==> config.mk <==
export PLATFORM = asap7
export DESIGN_NAME = mod_seq
export DESIGN_NICKNAME = d
export VERILOG_FILES = /design/src/rtl/mod_seq_pkg.sv /design/src/rtl/mod_seq_prio_enc.sv /design/src/rtl/mod_seq.sv
export SDC_FILE = /design/constraint.sdc
export NUM_CORES = 1
export LEC_CHECK = 0
export CAP_MARGIN = 20
export CORE_ASPECT_RATIO = 1.75
export CORE_UTILIZATION = 50
export CORNER = BC
export CTS_CLUSTER_DIAMETER = 15
export CTS_CLUSTER_SIZE = 30
export DETAILED_ROUTE_END_ITERATION = 10
export DONT_BUFFER_PORTS = 1
export HOLD_SLACK_MARGIN = 2.0
export PLACE_DENSITY = 0.68
export SYNTH_ARGS = -nofsm -noshare
export SYNTH_HDL_FRONTEND = slang
export SYNTH_SLANG_ARGS = --single-unit
==> constraint.sdc <==
# times in ps, capacitances in fF
create_clock -name clk -period 570 [get_ports clk]
set_input_delay 28.5 -clock clk [delete_from_list [all_inputs] [get_ports clk]]
set_output_delay 28.5 -clock clk [all_outputs]
set_load 5 [all_outputs]
==> src/rtl/mod_seq_pkg.sv <==
`default_nettype none
// ============================================================================
// Module      : mod_seq_pkg
// Description : Shared definitions for the shift-and-subtract divider and
//               its MSB priority encoders: controller state encoding, MSB
//               index width and the operand-width derivation helper.
// Revision    : 1.0 - initial release
// ============================================================================
package mod_seq_pkg;

    // Controller states, 2-bit encoding.
    typedef enum logic [1:0] {
        ST_IDLE  = 2'd0,
        ST_ALIGN = 2'd1,
        ST_SUB   = 2'd2
    } state_t;

    // Width of the MSB index produced by prio_enc.
    localparam int c_MSB_W = 8;

    // Operand width derived from its log2; shared by encoder and controller.
    function automatic int width_of(input int wl);
        return 1 << wl;
    endfunction

endpackage
`default_nettype wire

==> src/rtl/mod_seq_prio_enc.sv <==
`default_nettype none
// ============================================================================
// Module      : prio_enc
// Description : Priority encoder returning the index of the most significant
//               set bit of in_i (0 when in_i is zero). Two equivalent
//               implementations are selectable with FAST_ENCODER: a
//               log-depth binary search or a linear scan.
// Ports       : in_i  [WIDTH-1:0]   value to encode
//               msb_o [c_MSB_W-1:0] index of highest set bit, zero-extended
// Revision    : 1.0 - initial release
// ============================================================================
module prio_enc
    import mod_seq_pkg::*;
#(
    parameter  int WIDTH_LOG = 4,
    localparam int WIDTH     = width_of(WIDTH_LOG)
) (
    input  logic [WIDTH-1:0]   in_i,
    output logic [c_MSB_W-1:0] msb_o
);

`ifdef FAST_ENCODER
    localparam bit c_FAST = 1'b1;
`else
    localparam bit c_FAST = 1'b0;
`endif

    logic [WIDTH_LOG-1:0] w_idx;

    generate
        if (c_FAST) begin : g_fast
            // Binary search: each step asks whether anything lives in the
            // upper half of the remaining window and narrows accordingly.
            always_comb begin : p_search
                logic [WIDTH-1:0] v;
                v     = in_i;
                w_idx = '0;
                for (int k = WIDTH_LOG - 1; k >= 0; k--) begin
                    if ((v >> (1 << k)) != '0) begin
                        w_idx[k] = 1'b1;
                        v        = v >> (1 << k);
                    end
                end
            end
        end else begin : g_linear
            // Ascending scan: the last set bit seen is the most significant.
            always_comb begin : p_scan
                w_idx = '0;
                for (int i = 0; i < WIDTH; i++) begin
                    if (in_i[i]) begin
                        w_idx = i[WIDTH_LOG-1:0];
                    end
                end
            end
        end
    endgenerate

    assign msb_o = c_MSB_W'(w_idx);

endmodule
`default_nettype wire

==> src/rtl/mod_seq.sv <==
`default_nettype none
// ============================================================================
// Module      : mod_seq
// Description : Sequential shift-and-subtract unsigned divider. The divisor
//               is pre-aligned to the dividend's MSB so only
//               (msb_a - msb_b + 1) subtract steps are needed.
// Ports       : clk   - rising-edge clock
//               rst   - synchronous active-high reset
//               go    - start request, sampled only while ready
//               a, b  - dividend / divisor, sampled with go
//               ready - idle, can accept go
//               done  - one-cycle pulse, rem/quo/err valid
//               rem   - a mod b
//               quo   - a / b
//               err   - divide-by-zero flag of the last operation
// Revision    : 1.0 - initial release
// ============================================================================
module mod_seq
    import mod_seq_pkg::*;
#(
    parameter  int WIDTH_LOG = 4,
    localparam int WIDTH     = width_of(WIDTH_LOG)
) (
    input  logic             clk,
    input  logic             rst,
    input  logic             go,
    input  logic [WIDTH-1:0] a,
    input  logic [WIDTH-1:0] b,
    output logic             ready,
    output logic             done,
    output logic [WIDTH-1:0] rem,
    output logic [WIDTH-1:0] quo,
    output logic             err
);

    // Working registers
    state_t               r_state_q, w_state_d;
    logic [WIDTH-1:0]     r_rem_q,   w_rem_d;
    logic [WIDTH-1:0]     r_div_q,   w_div_d;
    logic [WIDTH-1:0]     r_quo_q,   w_quo_d;
    logic [WIDTH_LOG-1:0] r_cnt_q,   w_cnt_d;

    // Result registers, only updated on completion
    logic [WIDTH-1:0]     r_rem_out_q, w_rem_out_d;
    logic [WIDTH-1:0]     r_quo_out_q, w_quo_out_d;
    logic                 r_err_q,     w_err_d;
    logic                 r_done_q,    w_done_d;

    logic [c_MSB_W-1:0]   w_msb_a;
    logic [c_MSB_W-1:0]   w_msb_b;
    logic [WIDTH_LOG-1:0] w_shift;
    logic                 w_ge;
    logic [WIDTH-1:0]     w_rem_sub;
    logic [WIDTH-1:0]     w_quo_shl;
    logic                 w_unused_msb;

    prio_enc #(
        .WIDTH_LOG (WIDTH_LOG)
    ) u_enc_a (
        .in_i  (r_rem_q),
        .msb_o (w_msb_a)
    );

    prio_enc #(
        .WIDTH_LOG (WIDTH_LOG)
    ) u_enc_b (
        .in_i  (r_div_q),
        .msb_o (w_msb_b)
    );

    // Only the low WIDTH_LOG bits of the encoder outputs carry information.
    assign w_unused_msb = ^{w_msb_a[c_MSB_W-1:WIDTH_LOG], w_msb_b[c_MSB_W-1:WIDTH_LOG]};

    // Only consumed in ALIGN when rem >= div, so msb_a >= msb_b holds.
    assign w_shift   = w_msb_a[WIDTH_LOG-1:0] - w_msb_b[WIDTH_LOG-1:0];

    // Subtraction is guarded by w_ge, so no borrow out is possible.
    assign w_ge      = (r_rem_q >= r_div_q);
    assign w_rem_sub = w_ge ? (r_rem_q - r_div_q) : r_rem_q;
    assign w_quo_shl = {r_quo_q[WIDTH-2:0], w_ge};

    always_comb begin
        w_state_d   = r_state_q;
        w_rem_d     = r_rem_q;
        w_div_d     = r_div_q;
        w_quo_d     = r_quo_q;
        w_cnt_d     = r_cnt_q;
        w_rem_out_d = r_rem_out_q;
        w_quo_out_d = r_quo_out_q;
        w_err_d     = r_err_q;
        w_done_d    = 1'b0;

        unique case (r_state_q)
            ST_IDLE: begin
                if (go) begin
                    w_rem_d   = a;
                    w_div_d   = b;
                    w_quo_d   = '0;
                    w_cnt_d   = '0;
                    w_state_d = ST_ALIGN;
                end
            end

            ST_ALIGN: begin
                if (r_div_q == '0) begin
                    w_err_d     = 1'b1;
                    w_rem_out_d = r_rem_q;
                    w_quo_out_d = '0;
                    w_done_d    = 1'b1;
                    w_state_d   = ST_IDLE;
                end else if (r_rem_q < r_div_q) begin
                    w_err_d     = 1'b0;
                    w_rem_out_d = r_rem_q;
                    w_quo_out_d = '0;
                    w_done_d    = 1'b1;
                    w_state_d   = ST_IDLE;
                end else begin
                    // msb_b + shift = msb_a, so the shifted divisor fits.
                    w_div_d   = r_div_q << w_shift;
                    w_cnt_d   = w_shift;
                    w_state_d = ST_SUB;
                end
            end

            ST_SUB: begin
                w_rem_d = w_rem_sub;
                w_quo_d = w_quo_shl;
                if (r_cnt_q == '0) begin
                    w_err_d     = 1'b0;
                    w_rem_out_d = w_rem_sub;
                    w_quo_out_d = w_quo_shl;
                    w_done_d    = 1'b1;
                    w_state_d   = ST_IDLE;
                end else begin
                    w_div_d = r_div_q >> 1;
                    w_cnt_d = r_cnt_q - 1'b1;
                end
            end

            default: begin
                w_state_d = ST_IDLE;
            end
        endcase
    end

    always_ff @(posedge clk) begin
        if (rst) begin
            r_state_q   <= ST_IDLE;
            r_rem_q     <= '0;
            r_div_q     <= '0;
            r_quo_q     <= '0;
            r_cnt_q     <= '0;
            r_rem_out_q <= '0;
            r_quo_out_q <= '0;
            r_err_q     <= 1'b0;
            r_done_q    <= 1'b0;
        end else begin
            r_state_q   <= w_state_d;
            r_rem_q     <= w_rem_d;
            r_div_q     <= w_div_d;
            r_quo_q     <= w_quo_d;
            r_cnt_q     <= w_cnt_d;
            r_rem_out_q <= w_rem_out_d;
            r_quo_out_q <= w_quo_out_d;
            r_err_q     <= w_err_d;
            r_done_q    <= w_done_d;
        end
    end

    // Ready follows the state register, so it rises together with done.
    assign ready = (r_state_q == ST_IDLE);
    assign done  = r_done_q;
    assign rem   = r_rem_out_q;
    assign quo   = r_quo_out_q;
    assign err   = r_err_q;

endmodule
`default_nettype wire
==> asap7_excerpts/config.mk <==
# Some lines of asap7/config.mk
# A value set with ?= is a default, which the design's own settings replace.
export DONT_USE_CELLS          = *x1p*_ASAP7* *xp*_ASAP7*
export DONT_USE_CELLS          += SDF* ICG*
export PLACE_DENSITY ?= 0.60
export MIN_ROUTING_LAYER       ?= M2
export MIN_CLK_ROUTING_LAYER   ?= M4
export MAX_ROUTING_LAYER       ?= M7
==> asap7_excerpts/tech.lef <==
# Some lines of asap7/lef/asap7_tech_1x_201209.lef
LAYER M1
  TYPE ROUTING ;
  DIRECTION VERTICAL ;
  PITCH 0.036 ;
  WIDTH 0.018 ;
END M1
LAYER M2
  TYPE ROUTING ;
  DIRECTION HORIZONTAL ;
  WIDTH 0.018 ;
  PITCH 0.045 0.036 ;
END M2
LAYER M3
  TYPE ROUTING ;
  DIRECTION VERTICAL ;
  PITCH 0.036 ;
  WIDTH 0.018 ;
END M3
LAYER M4
  TYPE ROUTING ;
  DIRECTION HORIZONTAL ;
  PITCH 0.048 ;
  WIDTH 0.024 ;
END M4
LAYER M5
  TYPE ROUTING ;
  DIRECTION VERTICAL ;
  PITCH 0.048 ;
  WIDTH 0.024 ;
END M5
LAYER M6
  TYPE ROUTING ;
  DIRECTION HORIZONTAL ;
  PITCH 0.064 ;
  WIDTH 0.032 ;
END M6
LAYER M7
  TYPE ROUTING ;
  DIRECTION VERTICAL ;
  PITCH 0.064 ;
  WIDTH 0.032 ;
  TYPE ROUTING ;
  DIRECTION VERTICAL ;
END M7
# Some lines of asap7/lef/asap7sc7p5t_28_R_1x_220121a.lef
SITE asap7sc7p5t
  CLASS CORE ;
  SIZE 0.054 BY 0.270 ;
END asap7sc7p5t
==> asap7_excerpts/setRC.tcl <==
# Some lines of asap7/setRC.tcl
# Resistance in kohm and capacitance in fF, per um of wire. Final timing uses extracted values instead.
set_layer_rc -layer M2 -resistance 4.62311E-02 -capacitance 1.84542E-01
set_layer_rc -layer M3 -resistance 3.63251E-02 -capacitance 1.53955E-01
set_layer_rc -layer M4 -resistance 2.03083E-02 -capacitance 1.89434E-01
set_layer_rc -layer M5 -resistance 1.93005E-02 -capacitance 1.71593E-01
set_layer_rc -layer M6 -resistance 1.18619E-02 -capacitance 1.76146E-01
set_layer_rc -layer M7 -resistance 1.25311E-02 -capacitance 1.47030E-01
set_wire_rc -signal -resistance 3.23151E-02 -capacitance 1.73323E-01
set_wire_rc -clock -resistance 5.13971E-02 -capacitance 1.44549E-01
==> asap7_excerpts/cells.lib <==
/* Parts of the Liberty data used for synthesis and timing (excerpt, values as in the source). It
   holds, for a selection of cell families, the type with the most instances after synthesis (run
   1). It also covers part of the worst setup path after layout (run 1). Delay tables are given for
   some arcs of that path. Further tables are examples, with their first few index points only.
   Units and nominal conditions, the same in each file, are given once. Other cells, attributes and
   tables are omitted. */
/* asap7/lib/NLDM/asap7sc7p5t_AO_RVT_FF_nldm_211120.lib.gz */
library (asap7sc7p5t_AO_RVT_FF_nldm_211120) {
  delay_model : table_lookup;
  capacitive_load_unit (1,ff);
  leakage_power_unit : "1pW";
  time_unit : "1ps";
  voltage_unit : "1V";
  nom_temperature : 0;
  nom_voltage : 0.77;
  operating_conditions (PVT_0P77V_0C) {
    process : 1;
    temperature : 0;
    voltage : 0.77;
  }
  cell (AO21x1_ASAP7_75t_R) {
    area : 0.08748;
    leakage_power () {
      value : 82.0151;
    }
    pin (Y) {
      direction : output;
      function : "(A1 * A2) + (B)";
      max_capacitance : 46.08;
    }
    pin (A1) {
      direction : input;
      capacitance : 0.620008;
    }
    pin (A2) {
      direction : input;
      capacitance : 0.634173;
    }
    pin (B) {
      direction : input;
      capacitance : 0.634463;
    }
  }
}
/* asap7/lib/NLDM/asap7sc7p5t_OA_RVT_FF_nldm_211120.lib.gz */
library (asap7sc7p5t_OA_RVT_FF_nldm_211120) {
  lu_table_template (delay_template_7x7_x1) {
    variable_1 : input_net_transition;
    variable_2 : total_output_net_capacitance;
  }
  power_lut_template (power_template_7x7_x1) {
    variable_1 : input_transition_time;
    variable_2 : total_output_net_capacitance;
  }
  cell (OA21x2_ASAP7_75t_R) {
    area : 0.10206;
    leakage_power () {
      value : 118.393;
    }
    pin (Y) {
      direction : output;
      function : "(A1 * B) + (A2 * B)";
      max_capacitance : 92.16;
      timing () {
        related_pin : "A1";
        timing_sense : positive_unate;
        timing_type : combinational;
        cell_fall (delay_template_7x7_x1) {
          index_1 ("5, 10, 20, 40, 80, 160, 320");
          index_2 ("1.44, 2.88, 5.76, 11.52, 23.04, 46.08, 92.16");
          values ( \
            "16.9888, 19.4744, 23.5925, 30.8285, 44.4644, 71.2803, 124.764", \
            "18.0556, 20.5361, 24.6566, 31.9028, 45.534, 72.3642, 125.871", \
            "20.2547, 22.7275, 26.8179, 34.0033, 47.6281, 74.5127, 127.923", \
            "23.7309, 26.284, 30.5035, 37.8566, 51.5199, 78.3427, 131.831", \
            "29.0106, 31.7012, 36.047, 43.5237, 57.2979, 84.1206, 137.581", \
            "36.7434, 39.6477, 44.2654, 51.9074, 65.7758, 92.7177, 146.326", \
            "48.0763, 51.3305, 56.2412, 64.256, 78.4745, 105.434, 158.912" \
          );
        }
      }
      internal_power () {
        related_pin : "B";
        when : "(!A1 * A2)";
        rise_power (power_template_7x7_x1) {
          index_1 ("5, 10, 20");
          index_2 ("1.44, 2.88, 5.76");
          values ( \
            "0.2211, 0.231332, 0.242734", \
            "0.215092, 0.224645, 0.236653", \
            "0.210249, 0.217085, 0.221296" \
          );
        }
      }
    }
    pin (A1) {
      direction : input;
      capacitance : 0.618357;
    }
    pin (A2) {
      direction : input;
      capacitance : 0.64849;
    }
    pin (B) {
      direction : input;
      capacitance : 0.636321;
    }
  }
}
/* asap7/lib/NLDM/asap7sc7p5t_SIMPLE_RVT_FF_nldm_211120.lib.gz */
library (asap7sc7p5t_SIMPLE_RVT_FF_nldm_250407) {
  lu_table_template (delay_template_7x7) {
    variable_1 : input_net_transition;
    variable_2 : total_output_net_capacitance;
  }
  cell (NAND2x1_ASAP7_75t_R) {
    area : 0.08748;
    cell_leakage_power : 73.0228;
    leakage_power () {
      value : 73.0228;
    }
    pin (Y) {
      direction : output;
      function : "(!A) + (!B)";
      max_capacitance : 46.08;
    }
    pin (A) {
      direction : input;
      capacitance : 1.07898;
    }
    pin (B) {
      direction : input;
      capacitance : 1.08055;
    }
  }
  cell (OR3x1_ASAP7_75t_R) {
    area : 0.08748;
    pin (Y) {
      direction : output;
      function : "(A) + (B) + (C)";
      max_capacitance : 46.08;
      timing () {
        related_pin : "A";
        timing_sense : positive_unate;
        timing_type : combinational;
        cell_fall (delay_template_7x7) {
          index_1 ("5, 10, 20, 40, 80, 160, 320");
          index_2 ("0.72, 1.44, 2.88, 5.76, 11.52, 23.04, 46.08");
          values ( \
            "17.9991, 20.5635, 24.8166, 32.2026, 45.8747, 72.5993, 125.823", \
            "19.2306, 21.7854, 26.045, 33.4353, 47.1098, 73.841, 127.065", \
            "22.079, 24.6317, 28.8915, 36.2849, 49.9621, 76.7037, 129.928", \
            "26.5332, 29.1725, 33.542, 41.0852, 54.8386, 81.5859, 134.822", \
            "33.1559, 35.8486, 40.2492, 47.8224, 61.7935, 88.764, 142.04", \
            "43.2044, 46.103, 50.6897, 58.3465, 72.2511, 99.2284, 152.798", \
            "59.3552, 62.4705, 67.4788, 75.4555, 89.3861, 116.242, 169.615" \
          );
        }
      }
    }
    pin (A) {
      direction : input;
      capacitance : 0.653695;
    }
    pin (B) {
      direction : input;
      capacitance : 0.613187;
    }
    pin (C) {
      direction : input;
      capacitance : 0.646268;
    }
  }
}
/* asap7/lib/NLDM/asap7sc7p5t_SEQ_RVT_FF_nldm_220123.lib */
library (asap7sc7p5t_SEQ_RVT_FF_nldm_220123) {
  power_lut_template (passive_power_template_7x1) {
    variable_1 : input_transition_time;
  }
  cell (DFFHQNx1_ASAP7_75t_R) {
    area : 0.2916;
    leakage_power () {
      value : 150.698;
    }
    pin (QN) {
      direction : output;
      function : "IQN";
      max_capacitance : 46.08;
    }
    pin (CLK) {
      direction : input;
      capacitance : 0.52201;
      internal_power () {
        when : "(!D * !QN)";
        fall_power (passive_power_template_7x1) {
          index_1 ("5, 10");
          values ( \
            "0.729938, 0.724046" \
          );
        }
      }
    }
    pin (D) {
      direction : input;
      capacitance : 0.62135;
    }
    ff (IQN,IQNN) {
      clocked_on : "CLK";
      next_state : "!D";
    }
  }
}
### Use of the excerpt's cells after synthesis (run 1)

Cells by type:

| cell | count | area of all instances (µm²) |
|---|---|---|
| DFFHQNx1 | 87 | 25.369 |
| OA21x2 | 76 | 7.757 |
| AO21x1 | 72 | 6.299 |
| NAND2x1 | 71 | 6.211 |
| OR3x1 | 24 | 2.100 |
| other types (38) | 513 | 52.444 |
| total | 843 | 100.179 |

### Worst setup path after layout (run 1), arc by arc

Loads are pin plus wire capacitance. Wire resistance can move a delay away from a plain table lookup.

| start of the path | value |
|---|---|
| kind | reg2reg |
| launch clock arrival | 48.7 ps |

Arcs:

| cell | timing arc | edge in and out | wire delay to the input (ps) | slew at the input (ps) | fanout | output load (fF) | cell delay (ps) |
|---|---|---|---|---|---|---|---|
| DFFHQNx1 | CLK -> QN | rise -> rise | 0.0 | 20.8 | 8 | 7.82 | 61.3 |
| INVx1 | A -> Y | rise -> fall | 0.8 | 55.7 | 3 | 2.35 | 18.3 |
| AND2x2 | A -> Y | fall -> fall | 0.2 | 23.9 | 1 | 1.73 | 21.3 |
| FAx1 | CI -> CON | fall -> rise | 0.1 | 8.8 | 1 | 0.75 | 14.7 |
| INVx1 | A -> Y | rise -> fall | 0.0 | 30.4 | 1 | 1.69 | 12.4 |
| FAx1 | CI -> CON | fall -> rise | 0.1 | 15.6 | 1 | 0.72 | 16.6 |
| INVx1 | A -> Y | rise -> fall | 0.0 | 28.3 | 1 | 1.68 | 12.1 |
| FAx1 | CI -> CON | fall -> rise | 0.1 | 15.1 | 1 | 0.77 | 16.8 |
| INVx1 | A -> Y | rise -> fall | 0.1 | 30.7 | 2 | 2.90 | 16.6 |
| MAJx2 | C -> Y | fall -> fall | 0.2 | 21.3 | 1 | 1.19 | 23.1 |
| MAJx2 | C -> Y | fall -> fall | 0.1 | 9.3 | 3 | 2.60 | 22.6 |
| OR3x1 | A -> Y | fall -> fall | 0.2 | 12.7 | 2 | 1.42 | 22.4 |
| AND2x2 | A -> Y | fall -> fall | 0.1 | 12.1 | 3 | 3.18 | 19.8 |
| OA21x2 | A1 -> Y | fall -> fall | 0.2 | 11.7 | 7 | 5.66 | 24.5 |
| OA21x2 | A1 -> Y | fall -> fall | 0.4 | 19.3 | 21 | 19.40 | 39.4 |
| OA21x2 | A1 -> Y | fall -> fall | 7.1 | 61.5 | 25 | 22.83 | 49.7 |
| OA211x2 | C -> Y | fall -> fall | 7.8 | 71.6 | 1 | 1.10 | 47.8 |
| AOI211x1 | B -> Y | fall -> rise | 0.1 | 11.7 | 1 | 0.82 | 11.2 |

| end of the path | value |
|---|---|
| data arrival time | 516.9 ps |
| data required time | 607.0 ps |
| slack | 90.0 ps |

==> key figures, run 1 <==
Timing
  – Clock Skew: about 4.7 ps
  – Final setup vio count: 0
  – Final worst setup slack: approximately 90 ps
  – RSZ-0062 raised after global routing: false
  – Relative slew slack: 50.7%
  – Max frequency: 2080 MHz
  – Final setup TNS: 0 ps
  – Hold Vio Cnt, Final: 0
  – Slew of the pin with the lowest slew margin: about 160 ps
  – Min Hold Slack: 4.31 ps
  – Min Clock Period, post-route: 480 ps
  – Slew Viols, Final: 0
  – Crit share post-route: 84.2%

Pwr
  – Maximum vdd drop: 7.25 mV
  – Total power after layout: 1.58 mW
  – Pwr per Cell Area: around 15000 nW/um2
  – Leak pwr: around 64 nW

CTS
  – Clock latency at the later pin of the worst-skew pair: 50 ps
  – Clk root buf: BUFx4
  – Hold_buf cts: 25
  – Htree depth: 3
  – CTS Buffer Depth: 2
  – Clock sink count: 87
  – CTS tree: done
  – Post-cts sizing count: 0
  – Post-CTS Setup Bufs: 0
  – Reg clk slew, reported paths: 21 ps
  – Num CTS Buffers: 9

Critical path
  – CP startpoint kind: register
  – Kind of critical path: reg2reg
  – Crit path arrival time: a little over 500 ps
  – Slowest cell on the critical path: DFFHQNx1
  – CP top delay family: compound AO/OA/AOI/OAI gates
  – Critical Path Most Common Cell: INVx1
  – CP Cell Sequence: INVx1, AND2x2, FAx1, INVx1, FAx1, INVx1, FAx1, INVx1, MAJx2, MAJx2, OR3x1, AND2x2, OA21x2, OA21x2, OA21x2, OA211x2, AOI211x1
  – CP max FO: 25
  – Worst EP required: a little over 600 ps
  – Slowest cell delay on critical path: between 60 and 70 ps
  – CP Capture Type: register
  – Crit path buffers/inverters: 4

Yosys
  – Top FF cell, synth: DFFHQNx1
  – Syn. warnings: 1
  – Avg Synthesized Cell Area: between 0.1 and 0.15 um2
  – Asr flop ratio synth: 0%
  – Synth unique cells: 43
  – Sequential share of the synthesized area: about a quarter
  – Post-Syn Instances: 843
  – Yosys reg bits: 87
  – Synthesized cell area: 100 um2
  – Syn nets: a little under 900

Routing
  – Violation count after the first detailed-routing iteration: 152
  – M3 routed WL: 1.32 mm
  – Final ANT Viol Nets: 0
  – M4 wire length: 187 um
  – Vias per cell: 8.21
  – Total number of vias: 7812
  – DRT Pass-1 Iters: 4
  – Routed wire length: about 2.4 mm
  – Avg WL per Cell: ~2.6 um
  – WL M2: 812 um
  – Residual DRC: 0

Finish
  – Most frequent cells in the layout: DFFHQNx1, OA21x2, AO21x1
  – Fillers: ~1100
  – Commonest non-fill, non-tap cell in the layout: DFFHQNx1
  – Nets: 849
  – Share of layout cells above drive strength 1: 35.8%
  – Layout area overhead: 1.89%
  – Fin cells: approximately 950
  – Multi-input gate area: 64.9 um2
  – Final core utilization: between 50 and 60%
  – Register area: approximately 25 um2
  – Diodes inserted: 0
  – Final Cell Area: between 100 and 150 um2

Job
  – Max-cap check violation count: 0

Worst hold path
  – HP Class: in2reg

Placement
  – RD Place Congestion: 0.604
  – IO Port Bufs: 0
  – Placed insts: 911
  – Post-DP HPWL: between 1.5 and 2 mm
  – Pre-CTS setup slack: 101 ps
  – Area post-placement: 98.6 um2

Global routing
  – Remaining Overflow, GRT: 0
  – Global-route wire length before repair: 3.72 mm
  – Largest net degree at the start of global routing: 60
  – Total GRT Usage: 10.9%
  – Vias in the first global route: 7242

Floorplan
  – Die Width: 12.7 um
  – Row count: 69
  – Core area: slightly below 200 um2
  – Initial Util: a little over 50%
  – Die height: 20.7 um
  – I/O Pins: 70
  – Die ar.: 263 um2

Status
  – Status: completed
final cells by class:
| type | instances | share of cell area, % |
|---|---|---|
| Sequential cell | 87 | 24.9 |
| Clock buffer | 12 | 1.36 |
| Timing Repair Buffer | 33 | 2.47 |
| Multi-Input combinational cell | 601 | 63.6 |
| Clock inverter | 3 | 0.300 |
| Inverter | 77 | 3.46 |
| Tap cell | 138 | 3.94 |
final timing paths:
check             start     endpoint  slack, ps  depth (start not counted)
max          r_div_q[0]      rem[12]         90                         17
min               a[13]  r_rem_q[13]          4                          4
max reg2reg  r_div_q[0]      rem[12]         90                         17
min reg2reg     rem[10]      rem[10]         41                          1
Yosys cell counts (all sizes together), types with 3 or more instances:
library cell	number	share of area, %
AOI211	6	1.0
OAI22	15	2.2
DFFHQN	87	25
OR4	19	1.9
FA	5	1.0
MAJ	7	0.92
OAI21	19	2.2
OA31	4	0.87
BUF	78	6.3
AO22	13	1.7
AND3	48	4.2
AO31	5	1.2
OR2	8	0.70
XOR2	8	1.3
AND4	9	0.92
OA211	51	5.9
OR3	24	2.1
AND2	53	4.7
AO221	16	2.3
AO222	3	0.52
AOI22	3	0.44
AOI21	10	1.2
NOR2	26	2.3
OA21	76	7.7
AO32	4	0.47
AO211	5	1.2
XNOR2	16	2.6
NAND2	71	6.2
AO21	72	6.3
INV	77	3.5
power breakdown:
part / total [mW] / switching [mW] / internal (mW) / leakage [nW]
registers: 0.341 / 0.0626 / 0.278 / 14.2
clock network: 0.148 / 0.0855 / 0.0624 / 1.33
logic: 1.09 / 0.596 / 0.491 / 48.2
total: 1.58 / 0.744 / 0.832 / 63.7
worst register-to-register path, stage by stage (launching register included):
cell,delay (ps)
DFFHQNx1,61
INVx1,19
AND2x2,21
FAx1,15
INVx1,12
FAx1,17
INVx1,12
FAx1,17
INVx1,17
MAJx2,23
MAJx2,23
OR3x1,23
AND2x2,20
OA21x2,25
OA21x2,40
OA21x2,57
OA211x2,56
AOI211x1,11
state kept, by name (all words and copies together) (netlist names):
| register | cells |
|---|---|
| done | 1 |
| err | 1 |
| quo | 16 |
| r_cnt_q | 4 |
| r_div_q | 16 |
| r_quo_q | 15 |
| r_rem_q | 16 |
| r_state_q | 2 |
| rem | 16 |
cell families after synthesis:
kind of cell	Yosys count	synth area share, %
AO/OA/AOI/OAI	304	35.6
XOR/XNOR	24	3.84
adder cells (fa/ha/maj)	12	1.94
buffers and inverters	155	9.85
flip-flops	87	25.3
AND/OR/NAND/NOR	261	23.4
layer usage:
metal	vias to the layer above	global-route usage, %	part of all wire (%)
M1	2898	-	-
M2	4319	21.2	33
M3	506	25.3	55
M4	89	2.13	7.7
M5	0	3.59	4.3
M6	0	0	0
M7	-	0	0
No activity file was read; power rests on OpenSTA's default activity.
==> run 2, diff against run 1 <==
--- a/config.mk
+++ b/config.mk
@@ -14,7 +14,7 @@
 export DETAILED_ROUTE_END_ITERATION = 10
 export DONT_BUFFER_PORTS = 1
 export HOLD_SLACK_MARGIN = 2.0
-export PLACE_DENSITY = 0.68
+export PLACE_DENSITY = 0.7
 export SYNTH_ARGS = -nofsm -noshare
 export SYNTH_HDL_FRONTEND = slang
 export SYNTH_SLANG_ARGS = --single-unit
==> constraint.sdc (replaced) <==
# times in ps, capacitances in fF
create_clock -name clk -period 440 [get_ports clk]
set_input_delay 22 -clock clk [delete_from_list [all_inputs] [get_ports clk]]
set_output_delay 22 -clock clk [all_outputs]
set_load 5 [all_outputs]
==> key figures, run 2 (synthesized netlist as in run 1, its figures left out) <==
Pwr
  – Maximum vdd drop: 11.7 mV
  – Leak pwr: 67.0 nW
  – Pwr per Cell Area: between 15000 and 20000 nW/um2

Placement
  – IO Port Bufs: 0
  – Area post-placement: ~100 um2
  – RD Place Congestion: 0.621
  – Post-DP HPWL: approximately 1.9 mm

Finish
  – Share of layout cells above drive strength 1: 39.1%
  – Diodes inserted: 0
  – Commonest non-fill, non-tap cell in the layout: DFFHQNx1
  – Nets: 892
  – Layout area overhead: 5.98%
  – Most frequent cells in the layout: DFFHQNx1, OA21x2, AO21x1
  – Final Cell Area: 106 um2

CTS
  – Clk root buf: BUFx4
  – Post-cts sizing count: 0
  – Clock sink count: 87
  – CTS Buffer Depth: 2
  – Num CTS Buffers: 9
  – Reg clk slew, reported paths: 23 ps
  – CTS tree: done
  – Clock latency at the later pin of the worst-skew pair: a little over 50 ps
  – Htree depth: 3

Timing
  – Clock Skew: ~3.7 ps
  – Max frequency: 2370 MHz
  – Slew of the pin with the lowest slew margin: approximately 130 ps
  – Min Clock Period, post-route: 423 ps
  – RSZ-0062 raised after global routing: false
  – Final setup TNS: 0 ps
  – Relative slew slack: 59.4%
  – Final setup vio count: 0
  – Hold Vio Cnt, Final: 0
  – Slew Viols, Final: 0
  – Crit share post-route: 96.1%
  – Min Hold Slack: 4.14 ps

Job
  – Max-cap check violation count: 0

Routing
  – Avg WL per Cell: 2.51 um
  – Total number of vias: between 8000 and 9000
  – Routed wire length: approximately 2.5 mm
  – Vias per cell: approximately 8.1
  – Residual DRC: 0
  – Violation count after the first detailed-routing iteration: between 200 and 250
  – Final ANT Viol Nets: 0
  – DRT Pass-1 Iters: 4

Critical path
  – CP startpoint kind: register
  – CP max FO: 13
  – Slowest cell on the critical path: DFFHQNx1
  – Kind of critical path: reg2reg
  – CP Cell Sequence: INVx1, AND2x2, FAx1, INVx1, FAx1, INVx1, FAx1, INVx1, MAJx2, MAJx2, OR3x1, AND2x2, OA21x2, OA21x2, OA21x2, BUFx3, OA21x2, NOR2x1
  – Worst EP required: 478 ps
  – Crit path arrival time: 461 ps
  – CP top delay family: compound AO/OA/AOI/OAI gates
  – Slowest cell delay on critical path: 42 ps
  – CP Capture Type: register
  – Crit path buffers/inverters: 5

Floorplan
  – I/O Pins: 70
  – Row count: 69
  – Initial Util: between 50 and 60%
  – Die height: 20.7 um
  – Core area: 198 um2
  – Die Width: between 10 and 15 um
  – Die ar.: 263 um2

Global routing
  – M2 GRT Util: 22.1%
  – Total GRT Usage: about 11%
  – Largest net degree at the start of global routing: between 40 and 50
  – GRT busiest layer: M3
  – Vias in the first global route: between 7000 and 8000
  – Remaining Overflow, GRT: 0
  – M3 Use GR: 25.8%
  – Global-route wire length before repair: ~3.9 mm
  – M4 GRT Util: ~2.4%

Worst hold path
  – HP Class: in2reg

Status
  – Status: completed
-- run 2: changes by cell type in the layout (fill, tap and decap cells not counted), moves of 2 or more --
cell	delta
BUFx2	+26
BUFx3	+17
CKINVDCx5p33	+2
INVx3	+2
INVx5	-3
-- run 2: metal layers --
| layer | up-vias | wire, um |
|---|---|---|
| M1 | 2985 | - |
| M2 | 4364 | 776 |
| M3 | 585 | 1380 |
| M4 | 105 | 218 |
| M5 | 0 | 126 |
| M6 | 0 | 0 |
| M7 | - | 0 |
-- run 2: layout make-up --
class | count | area [um2]
repair buffers | 76 | 5.90
flip-flops and latches | 87 | 25.4
well taps | 138 | 4.02
clock inverters | 5 | 0.933
inverters | 77 | 3.53
fillers | 1012 | 92.0
clock buffers | 11 | 1.47
multi-input cells | 601 | 64.9
-- run 2: repair_timing --
action	in CTS	in global routing
setup buffers	0	2
endpoints found under the setup margin	0	7
hold endpoints to repair	51	1
hold buffers	50	1
-- run 2: metrics by stage --
| stage | instances | total power, mW | worst slack [ps] | utilization, % |
|---|---|---|---|---|
| CTS | 992 | 2.09 | 13.7 | 53.4 |
| floorplan | 843 | 1.77 | 31.6 | - |
| finish | 995 | 2.11 | 17.3 | 53.6 |
| global route | 995 | 2.17 | 4.08 | 53.6 |
| detailed placement | 926 | 1.86 | 18.6 | 50.4 |
| global placement | 926 | 1.86 | 23.0 | 50.4 |
-- run 2: worst paths after layout --
kind | slack [ps] | from | to | depth (start not counted)
setup reg to reg | 17 | r_div_q[0] | quo[11] | 18
hold reg to reg | 41 | rem[12] | rem[12] | 1
setup / recovery | 17 | r_div_q[0] | quo[11] | 18
hold / removal | 4 | b[13] | r_div_q[13] | 3
-- run 2: power by group --
part	leakage (nW)	internal (mW)	switching, mW	total [mW]
Combinational	51.2	0.670	0.800	1.47
Sequential	14.2	0.360	0.0659	0.426
Clock	1.64	0.0944	0.121	0.216
-- run 2: worst register-to-register path: cells and delay by family (launching register included) --
| family | cells | stage delay (ps) |
|---|---|---|
| adders and majority gates | 5 | 97 |
| DFF | 1 | 42 |
| and+or+nand+nor | 4 | 68 |
| buffers and inverters | 5 | 84 |
| AOI/OAI and AO/OA | 4 | 119 |
==> run 3, diff against run 2 <==
--- a/config.mk
+++ b/config.mk
@@ -5,7 +5,7 @@
 export SDC_FILE = /design/constraint.sdc
 export NUM_CORES = 1
 export LEC_CHECK = 0
-export CAP_MARGIN = 20
+export CAP_MARGIN = 40
 export CORE_ASPECT_RATIO = 1.75
 export CORE_UTILIZATION = 50
 export CORNER = BC
@@ -13,6 +13,7 @@
 export CTS_CLUSTER_SIZE = 30
 export DETAILED_ROUTE_END_ITERATION = 10
 export DONT_BUFFER_PORTS = 1
+export GPL_TIMING_DRIVEN = 0
 export HOLD_SLACK_MARGIN = 2.0
 export PLACE_DENSITY = 0.7
 export SYNTH_ARGS = -nofsm -noshare
==> key figures, run 3 (synthesized netlist as in run 1, its figures left out) <==
Timing
  – Min Hold Slack: 5.52 ps
  – Slew Viols, Final: 0
  – Crit share post-route: a little over nine tenths
  – Final setup TNS: 0 ps
  – Clock Skew: about 4.2 ps
  – Final setup vio count: 0
  – Min Clock Period, post-route: approximately 430 ps
  – Relative slew slack: between 70% and 80%
  – RSZ-0062 raised after global routing: true
  – Slew of the pin with the lowest slew margin: between 70 and 80 ps
  – Max frequency: 2350 MHz
  – Hold Vio Cnt, Final: 0
  – Final worst setup slack: 14.7 ps

Critical path
  – Kind of critical path: reg2reg
  – Worst EP required: 482 ps
  – CP Capture Type: register
  – Reg2Reg Depth: 21
  – CP max FO: 10
  – CP startpoint kind: register
  – Worst R2R Setup Slack: 15 ps
  – Crit path arrival time: 467 ps

Finish
  – Nets: 949
  – Diodes inserted: 0
  – Fin cells: approximately 1100
  – Final core utilization: 55.9%
  – Share of layout cells above drive strength 1: a little over two fifths
  – Layout area overhead: 10.5%
  – Most frequent cells in the layout: BUFx2, DFFHQNx1, OA21x2
  – Final Cell Area: 111 um2
  – Commonest non-fill, non-tap cell in the layout: BUFx2

Routing
  – Avg WL per Cell: 2.69 um
  – DRT Pass-1 Iters: 4
  – Top Metal Used: M5
  – M4 wire length: 207 um
  – Residual DRC: 0
  – M3 routed WL: approximately 1.6 mm
  – Routed wire length: around 2.8 mm
  – Total number of vias: 8367
  – Vias per cell: a little under 8
  – WL M2: 852 um
  – Final ANT Viol Nets: 0
  – Violation count after the first detailed-routing iteration: 190

CTS
  – Clock sink count: slightly below 90
  – Clock latency at the later pin of the worst-skew pair: 50 ps
  – CTS tree: done
  – Htree depth: 3
  – Num CTS Buffers: 9
  – CTS Buffer Depth: 2
  – Clk root buf: BUFx4
  – Reg clk slew, reported paths: 22 ps

Placement
  – Post-DP HPWL: 2.20 mm
  – IO Port Bufs: 0
  – Pre-CTS setup slack: -6.03 ps
  – RD Place Congestion: 0.636
  – Area post-placement: 104 um2
  – Placed insts: slightly below 1000

Floorplan
  – Core area: 198 um2
  – I/O Pins: 70
  – Die Width: 12.7 um
  – Row count: between 60 and 70
  – Die ar.: 263 um2
  – Initial Util: 50.5%
  – Die height: 20.7 um

Pwr
  – Maximum vdd drop: 8.83 mV
  – Total power after layout: 2.21 mW
  – Pwr per Cell Area: 20000 nW/um2
  – Leak pwr: 71.1 nW

Global routing
  – Global-route wire length before repair: 4.18 mm
  – Vias in the first global route: around 7700
  – Largest net degree at the start of global routing: 16
  – Remaining Overflow, GRT: 0
  – Total GRT Usage: 12.7%

Worst hold path
  – HP Class: in2reg
  – Hold Path Depth: 3

Job
  – Max-cap check violation count: 0

Status
  – Status: completed
==> run 3: cell types whose count changed in the layout (fill, tap and decap cells not counted), sizes merged <==
| cell | change |
|---|---|
| BUF | +58 |
| CKINVDC | -1 |
==> run 3: where the power goes <==
part	internal, mW	switching, mW
logic	0.731	0.881
clock network	0.0950	0.115
registers	0.360	0.0290
==> run 3: critical path, cell delays in order, from the launching register on <==
cell and delay (ps):
DFFHQNx1 41, BUFx6f 18, INVx1 12, AND2x2 19, FAx1 15, INVx1 12, FAx1 17, INVx1 12
FAx1 17, INVx1 17, MAJx2 23, MAJx2 22, OR3x1 24, AND2x2 21, OA21x2 25, OAI21x1 13
BUFx6f 18, OA21x2 18, BUFx6f 15, BUFx4f 18, OA21x2 18, OA21x2 16
==> run 3: path summary, 6_finish.rpt <==
path                   start          end
setup reg to reg  r_div_q[0]  r_div_q[15]
hold reg to reg       rem[8]       rem[8]
hold / removal          b[0]   r_div_q[0]
setup / recovery  r_div_q[0]  r_div_q[15]
==> run 3: area by class of cell <==
| type | count | area (um2) |
|---|---|---|
| clock inverter | 4 | 0.612 |
| buffer | 78 | 6.58 |
| sequential | 87 | 25.4 |
| timing repair buffer | 55 | 4.10 |
| inverter | 77 | 3.53 |
| multi-input combinational | 601 | 64.9 |
| tap | 138 | 4.02 |
| clock buffer | 12 | 1.55 |
| fill | 1139 | 87.5 |
==> run 3: repair_timing <==
action / CTS / global route
hold buffers: 52 / 1
setup buffers: 0 / 2
setup endpoints to repair: 5 / 33
pin swaps: 0 / 1
hold endpoints to repair: 33 / 1
gates resized for setup: 1 / 8
==> run 3: layer usage <==
layer  global-route usage, %  vias to the layer above
M7                         0                        -
M6                         0                        0
M5                      5.43                        0
M4                      1.93                      104
M3                      30.7                      484
M2                      22.7                     4680
M1                         -                     3099
